### config.mk
export PLATFORM = asap7
export DESIGN_NAME = serial_adder
export DESIGN_NICKNAME = d
export VERILOG_FILES = /design/src/rtl/serial_adder_pkg.sv /design/src/rtl/serial_adder_full_adder_cell.sv /design/src/rtl/serial_adder.sv
export SDC_FILE = /design/constraint.sdc
export NUM_CORES = 1
export LEC_CHECK = 0
export BUFFER_PORTS_ARGS = -buffer_cell BUFx3_ASAP7_75t_R
export CAP_MARGIN = 20
export CORE_MARGIN = 1
export CORE_UTILIZATION = 30
export CORNER = TC
export CTS_CLUSTER_DIAMETER = 50
export DETAILED_ROUTE_END_ITERATION = 6
export SLEW_MARGIN = 20
export SYNTH_ARGS = -nofsm -noshare
export SYNTH_HDL_FRONTEND = slang
export SYNTH_SLANG_ARGS = --single-unit
export TNS_END_PERCENT = 10
### constraint.sdc
# times in ps, capacitances in fF
create_clock -name clk -period 200 [get_ports clk]
set_clock_uncertainty 15 [all_clocks]
set_input_delay 30 -clock clk [delete_from_list [all_inputs] [get_ports clk]]
set_output_delay 30 -clock clk [all_outputs]
set_load 0.5 [all_outputs]
### src/rtl/serial_adder_pkg.sv
// serial_adder_pkg: shared FSM state type and legal WIDTH range for the serial adder
package serial_adder_pkg;

    typedef enum logic [1:0] {
        IDLE  = 2'd0,
        SHIFT = 2'd1,
        DONE  = 2'd2
    } state_t;

    localparam int WIDTH_MIN = 2;
    localparam int WIDTH_MAX = 64;

endpackage

### src/rtl/serial_adder_full_adder_cell.sv
// full_adder_cell: combinational 1-bit full adder reused for every bit position
module full_adder_cell (
    input  logic a,
    input  logic b,
    input  logic cin,
    output logic sum,
    output logic cout
);

    assign sum  = a ^ b ^ cin;
    assign cout = (a & b) | (a & cin) | (b & cin);

endmodule

### src/rtl/serial_adder.sv
// serial_adder: bit-serial adder, one bit pair per clock LSB first, carry held in a register
module serial_adder
    import serial_adder_pkg::*;
#(
    parameter int WIDTH = 8
) (
    input  logic             clk,
    input  logic             rst,
    input  logic             in_valid,
    output logic             in_ready,
    input  logic [WIDTH-1:0] a,
    input  logic [WIDTH-1:0] b,
    input  logic             cin,
    output logic             out_valid,
    input  logic             out_ready,
    output logic [WIDTH-1:0] sum,
    output logic             cout,
    output logic             busy
);

    localparam int CW = $clog2(WIDTH);
    localparam logic [CW-1:0] LAST = CW'(WIDTH - 1);

    if (WIDTH < WIDTH_MIN || WIDTH > WIDTH_MAX) begin : g_bad_width
        $error("serial_adder: WIDTH out of range");
    end

    state_t           state;
    logic [WIDTH-1:0] a_sr;
    logic [WIDTH-1:0] b_sr;
    logic [WIDTH-1:0] sum_sr;
    logic             carry;
    logic [CW-1:0]    cnt;
    logic             fa_sum;
    logic             fa_cout;

    full_adder_cell u_fa (
        .a   (a_sr[0]),
        .b   (b_sr[0]),
        .cin (carry),
        .sum (fa_sum),
        .cout(fa_cout)
    );

    always_ff @(posedge clk) begin
        if (rst) begin
            state  <= IDLE;
            a_sr   <= '0;
            b_sr   <= '0;
            sum_sr <= '0;
            carry  <= 1'b0;
            cnt    <= '0;
        end else begin
            case (state)
                IDLE: if (in_valid) begin
                    a_sr   <= a;
                    b_sr   <= b;
                    carry  <= cin;
                    sum_sr <= '0;
                    cnt    <= '0;
                    state  <= SHIFT;
                end
                SHIFT: begin
                    sum_sr <= {fa_sum, sum_sr[WIDTH-1:1]};
                    carry  <= fa_cout;
                    a_sr   <= a_sr >> 1;
                    b_sr   <= b_sr >> 1;
                    // hold the counter at the last bit so it never wraps
                    cnt    <= (cnt == LAST) ? cnt : cnt + 1'b1;
                    state  <= (cnt == LAST) ? DONE : SHIFT;
                end
                DONE: if (out_ready) state <= IDLE;
                default: state <= IDLE;
            endcase
        end
    end

    assign in_ready  = (state == IDLE);
    assign out_valid = (state == DONE);
    assign busy      = (state != IDLE);
    assign sum       = sum_sr;
    assign cout      = carry;

endmodule

==> results of run 1 <==
==> cell usage after synthesis <==
cell,number
OA21x2,17
AO32x1,8
AOI21x1,3
AND3x1,2
NAND2x1,13
BUFx2,6
OR4x1,2
AOI211x1,2
FAx1,1
AND2x4,5
DFFHQNx1,30
INVx1,18
NAND2x2,1
NOR2x1,2
AO21x1,5
OAI21x1,2
OA211x2,2
BUFx4f,1
OR3x1,2
OAI22x1,1
BUFx12f,1
BUFx6f,3
AOI221x1,13
AND2x2,7
BUFx3,2
INVx3,1
==> cell type report <==
class | instances | area (sq um)
clock buffers | 6 | 0.481
flip-flops and latches | 30 | 8.75
multi-input cells | 88 | 10.7
repair buffers | 76 | 6.81
inverters | 19 | 0.933
well taps | 62 | 1.81
fillers | 368 | 41.0
==> metrics by stage <==
stage               util, %  setup TNS (ps)  total power (uW)
global placement       38.0            -103               280
finish                 41.8            -353               373
CTS                    41.5            -317               375
global route           41.8            -514               385
floorplan                 -            -509               257
detailed placement     38.0            -111               280
==> kinds of logic after synthesis <==
logic type,share of synthesized area [%]
AO/OA/AOI/OAI,32.6
adder cells (fa/ha/maj),0.942
flip-flops,40.4
AND/OR/NAND/NOR,15.5
buffers and inverters,10.6
==> power by group through the flow <==
stage                     Clock [uW]  Combinational, uW  Sequential, uW
final                           91.0               85.8             196
after global routing            97.8               90.4             197
after CTS                       93.0               85.7             196
after detailed placement           0               76.5             204
after global placement             0               76.2             204
after floorplan                    0               53.3             203
==> state kept, by name, indices dropped and copies added, names as in the netlist <==
name / flops
cout: 1
state: 2
b_sr: 8
sum: 8
cnt: 3
a_sr: 8
==> worst max-delay path: stages (launching register included) <==
cell,delay (ps)
DFFHQNx1,58
BUFx3,25
AND2x4,22
INVx2,6
BUFx3,16
==> layer usage <==
| metal | GRT usage, % | wire, microns |
|---|---|---|
| M3 | 8.59 | 189 |
| M6 | 0 | 0 |
| M4 | 2.87 | 40 |
| M7 | 0 | 0 |
| M2 | 11.9 | 183 |
| M5 | 1.45 | 10 |
==> placed cells by master, fill, tap and decap left out <==
cell      netlist  routed
AND2x4          5       6
OR4x1           2       2
BUFx3           2      52
OAI21x1         2       2
OAI22x1         1       1
NAND2x2         1       1
INVx1          18      15
OR3x1           2       2
AND3x1          2       2
INVx3           1       1
BUFx4f          1       1
AOI211x1        2       2
NAND2x1        13      13
BUFx6f          3       7
INVx4           0       1
AO21x1          5       5
AO32x1          8       8
OA21x2         17      17
NOR2x1          2       2
DFFHQNx1       30      30
AOI21x1         3       3
FAx1            1       1
AOI221x1       13      13
BUFx2           6      22
AND2x2          7       6
INVx2           0       2
OA211x2         2       2
==> worst paths after layout <==
| kind | start | slack [ps] | depth (start not counted) | to |
|---|---|---|---|---|
| worst max-delay path | state[1]$_SDFFE_PP0P_ | -22 | 4 | busy |
| worst min-delay path | b[3] | 2 | 4 | b_sr[3]$_SDFFE_PP0P_ |
| worst max register to register | state[0]$_SDFFE_PP0P_ | -16 | 6 | b_sr[6]$_SDFFE_PP0P_ |
| worst min register to register | b_sr[3]$_SDFFE_PP0P_ | 44 | 1 | b_sr[3]$_SDFFE_PP0P_ |
==> repair_timing <==
item	CTS	global route
resized for setup	10	0
setup endpoints to repair	31	34
setup buffers	6	1
cloned	0	0
pin swaps	9	5
endpoints found under the hold margin	15	2
hold buffers	15	2
==> metrics.txt, run 1 <==
status complete, but fails checks; failing checks negative setup slack; Place WS -6.74 ps; # rows 31; GR Util All Layers 5.04%; Final Critical Period 222 ps; Critical Path Start Type flop; CTS max path bufs 2; RSZ-0062 raised after global routing true; Mapped Cells 150; worst setup margin -21.9 ps; f_max 4510 MHz; hpwl dp 299 microns; ranking of synthesized cells by area DFFHQNx1 40%, AOI221x1 12%, OA21x2 8.0%; Final #Nets 242; vias between 1500 and 2000; crit path max fanout 3; DRT iter0 DRCs 30; Vias/cell ~5.7; Yosys warning count 1; post-synthesis cell type count 26; worst-skew pair later-pin latency slightly below 50 ps; Layout area overhead 36.0%; Post-DP Area 26.8 sq um; Syn Area/Cell around 0.14 sq um; Leak Pwr roughly 0.027 uW; Synth Register Bits 30; NetSw 102 uW; Hold Path Class in2reg; Max Slew Vio Count 0; Worst-path clk slew ~28 ps; largest net degree at the start of global routing 19; first-pass GRT wire length 717 microns; WS Path Type reg2out; Ant. Diodes 0; # IOs 33; switching share of power between 20% and 30%; crit share post-route 111%; internal power 271 uW; Critical Path RT between 150 and 200 ps; vias in the first global route 1566; Worst slew margin 79.2%; total core area a little over 70 sq um; power per cell area 12700 mW/mm^2; DR WL/cell between 1.5 and 2 microns; die height 10.5 microns; Pre-Repair DR Iteration Count 3; Antenna Nets Post-Route 0; Final Hold Viols 0; Num CTS Buffers 5; WP data arrival between 150 and 200 ps; DR DRC count 0; share of layout cells above drive strength 1 53.9%; die area about 110 sq um; top cell type's share of synthesized area around two fifths; Inst Count DP 251; GPL Wtd Cong 0.511; max_cap viols 0; worst hold margin 1.82 ps; peak supply drop 0.00285 V; Combinational Power Share between 20% and 30%; Syn Nets 172; final setup vio count 31; clock sinks 30; Post-Syn Area between 20 and 25 sq um; final wirelength between 400 and 500 microns; Die X ~10 microns; Port Buffers 32; Post-Layout Inst Area 29.5 sq um; GR Overflow Total 0; Slew @ Worst Pin roughly 66 ps; Post-Layout Cell Count between 200 and 300; Root Buffer BUFx2; post-synthesis sequential area ratio 40.4%; clock share of power 24.4%; sequential power share 52.6%; TritonCTS clock tree done; Initial Util 30.7%; H-tree Lvls 2; area leader, netlist DFFHQNx1; Worst Setup End Kind output port
(Power assumes the default switching activity.)
==> run 2, diff against run 1 <==
==> constraint.sdc (replaced) <==
# times in ps, capacitances in fF
create_clock -name clk -period 200 [get_ports clk]
set_clock_uncertainty 15 [all_clocks]
set_input_delay 20 -clock clk [delete_from_list [all_inputs] [get_ports clk]]
set_output_delay 20 -clock clk [all_outputs]
set_load 0.5 [all_outputs]
==> metrics.txt, run 2 (synthesis results as in run 1) <==
status complete, but fails checks; failing checks negative setup slack; WP buf/inv 3; CP max stage delay roughly 57 ps; GR Util All Layers ~5%; Layout area overhead 41.4%; Tot Pwr 385 uW; # IOs 33; Post-Layout Inst Area ~31 sq um; Hold Path Class in2reg; Root Buffer BUFx2; Hold Path Sink b_sr[4]$_SDFFE_PP0P_; worst setup margin -13.3 ps; peak supply drop 0.00278 V; H-tree Lvls 2; TritonCTS clock tree done; share of layout cells above drive strength 1 56.8%; Post-DP Area 26.6 sq um; Die X 10.5 microns; fillers 367; Hold Crit Depth 4; Antenna Nets Post-Route 0; DRT iter0 DRCs 20; Pre-Repair DR Iteration Count 3; r2r startpoint state[1]$_SDFFE_PP0P_; setup TNS -301 ps; Slew @ Worst Pin 109 ps; reg2reg setup slack -13 ps; critical path, cell by cell BUFx6f > BUFx6f > OA21x2 > BUFx6f > OA21x2 > AOI221x1; Vias/cell 5.53; max_cap viols 0; clock sinks 30; crit share post-route 107%; die area 110 sq um; Final #Nets 256; worst hold margin 4.32 ps; hold_sp rst; total core area 70.5 sq um; Slowest-stage cell, CP DFFHQNx1; Critical Path Start Type flop; f_max 4690 MHz; vias 1637; r2r endpoint b_sr[5]$_SDFFE_PP0P_; RSZ-0062 raised after global routing true; Num CTS Buffers 5; GPL Wtd Cong 0.509; first-pass GRT wire length about 700 microns; Worst-path clk slew 29 ps; WP data arrival 235 ps; Worst slew margin approximately two thirds; Critical Path RT 222 ps; commonest non-fill, non-tap cell in the layout BUFx3; hpwl dp 288 microns; crit path max fanout 6; Max Slew Vio Count 0; WS Path Type reg2reg; Leak Pwr 0.0276 uW; most frequent cells in the layout 45 x BUFx3, 40 x BUFx2, 30 x DFFHQNx1; DR DRC count 0; Final Critical Period ~210 ps; Worst Setup End Kind flop; largest net degree at the start of global routing 15; Initial Util 30.7%; CP delay by family, top buffers and inverters; # rows 31; power per cell area around 13000 mW/mm^2; final setup vio count 31; final wirelength 421 microns; DR WL/cell about 1.4 microns; CTS max path bufs 2; Ant. Diodes 0; worst-skew pair later-pin latency about 50 ps; vias in the first global route between 1500 and 2000; die height approximately 10 microns; Final Hold Viols 0; cell mode on critical path BUFx6f; reg2reg path depth 6; GR Overflow Total 0; final core occ 43.4%; Port Buffers 32
-- run 2: cell types whose count changed in the layout (fill, tap and decap cells not counted) --
cell | previous run | this run
BUFx2 | 22 | 40
BUFx3 | 52 | 45
BUFx4f | 1 | 2
BUFx6f | 7 | 9
INVx2 | 2 | 3
-- run 2: metal layers --
layer | wire length, microns | track usage (%)
M3 | 185 | 8.99
M2 | 186 | 11.0
M6 | 0 | 0
M4 | 35 | 2.87
M7 | 0 | 0
M5 | 13 | 1.64
-- run 2: area by class of cell --
class / count / area [sq um] / share of cell area, %
well taps: 62 / 1.81 / 5.90
clock inverters: 1 / 0.0729 / 0.238
inverters: 19 / 0.919 / 3.00
multi-input cells: 88 / 10.7 / 34.9
repair buffers: 90 / 7.92 / 25.8
clock buffers: 6 / 0.481 / 1.57
flip-flops and latches: 30 / 8.75 / 28.6
-- run 2: how the worst max path moves through the flow --
| stage | startpoint | endpoint | slack [ps] | cells after the start |
|---|---|---|---|---|
| after floorplan | state[0]$_SDFFE_PP0P_ | sum[6]$_SDFFE_PP0P_ | -29 | 6 |
| after global routing | state[0]$_SDFFE_PP0P_ | busy | -21 | 4 |
| after CTS | state[1]$_SDFFE_PP0P_ | b_sr[5]$_SDFFE_PP0P_ | -13 | 6 |
| final | state[1]$_SDFFE_PP0P_ | b_sr[5]$_SDFFE_PP0P_ | -13 | 6 |
| after global placement | state[0]$_SDFFE_PP0P_ | b_sr[6]$_SDFFE_PP0P_ | -5 | 5 |
| after detailed placement | state[0]$_SDFFE_PP0P_ | sum[0]$_SDFFE_PP0P_ | -8 | 4 |
-- run 2: through the flow --
step                      setup slack (ps)  cells
after CTS                            -13.1    286
after global placement               -4.71    247
after floorplan                      -28.7    150
after detailed placement             -7.87    247
after global routing                 -20.5    296
final                                -13.3    296
-- run 2: what timing repair did --
item | in CTS | in global routing
hold endpoints to repair | 19 | 16
hold buffers | 25 | 10
endpoints found under the setup margin | 29 | 34
gates resized for setup | 10 | 0
setup buffers | 6 | 0
cloned | 1 | 0
pin swaps | 9 | 2
-- run 2: worst min-delay path, delay by kind of cell --
kind	cells	cell delay (ps)
compound gates	1	12
buf+inv	3	53
-- run 2: power by group --
part | leakage, uW | switching [uW] | internal [uW]
Combinational | 0.0204 | 39.9 | 51.5
Clock | 0.000554 | 60.6 | 36.6
Sequential | 0.00672 | 7.11 | 189
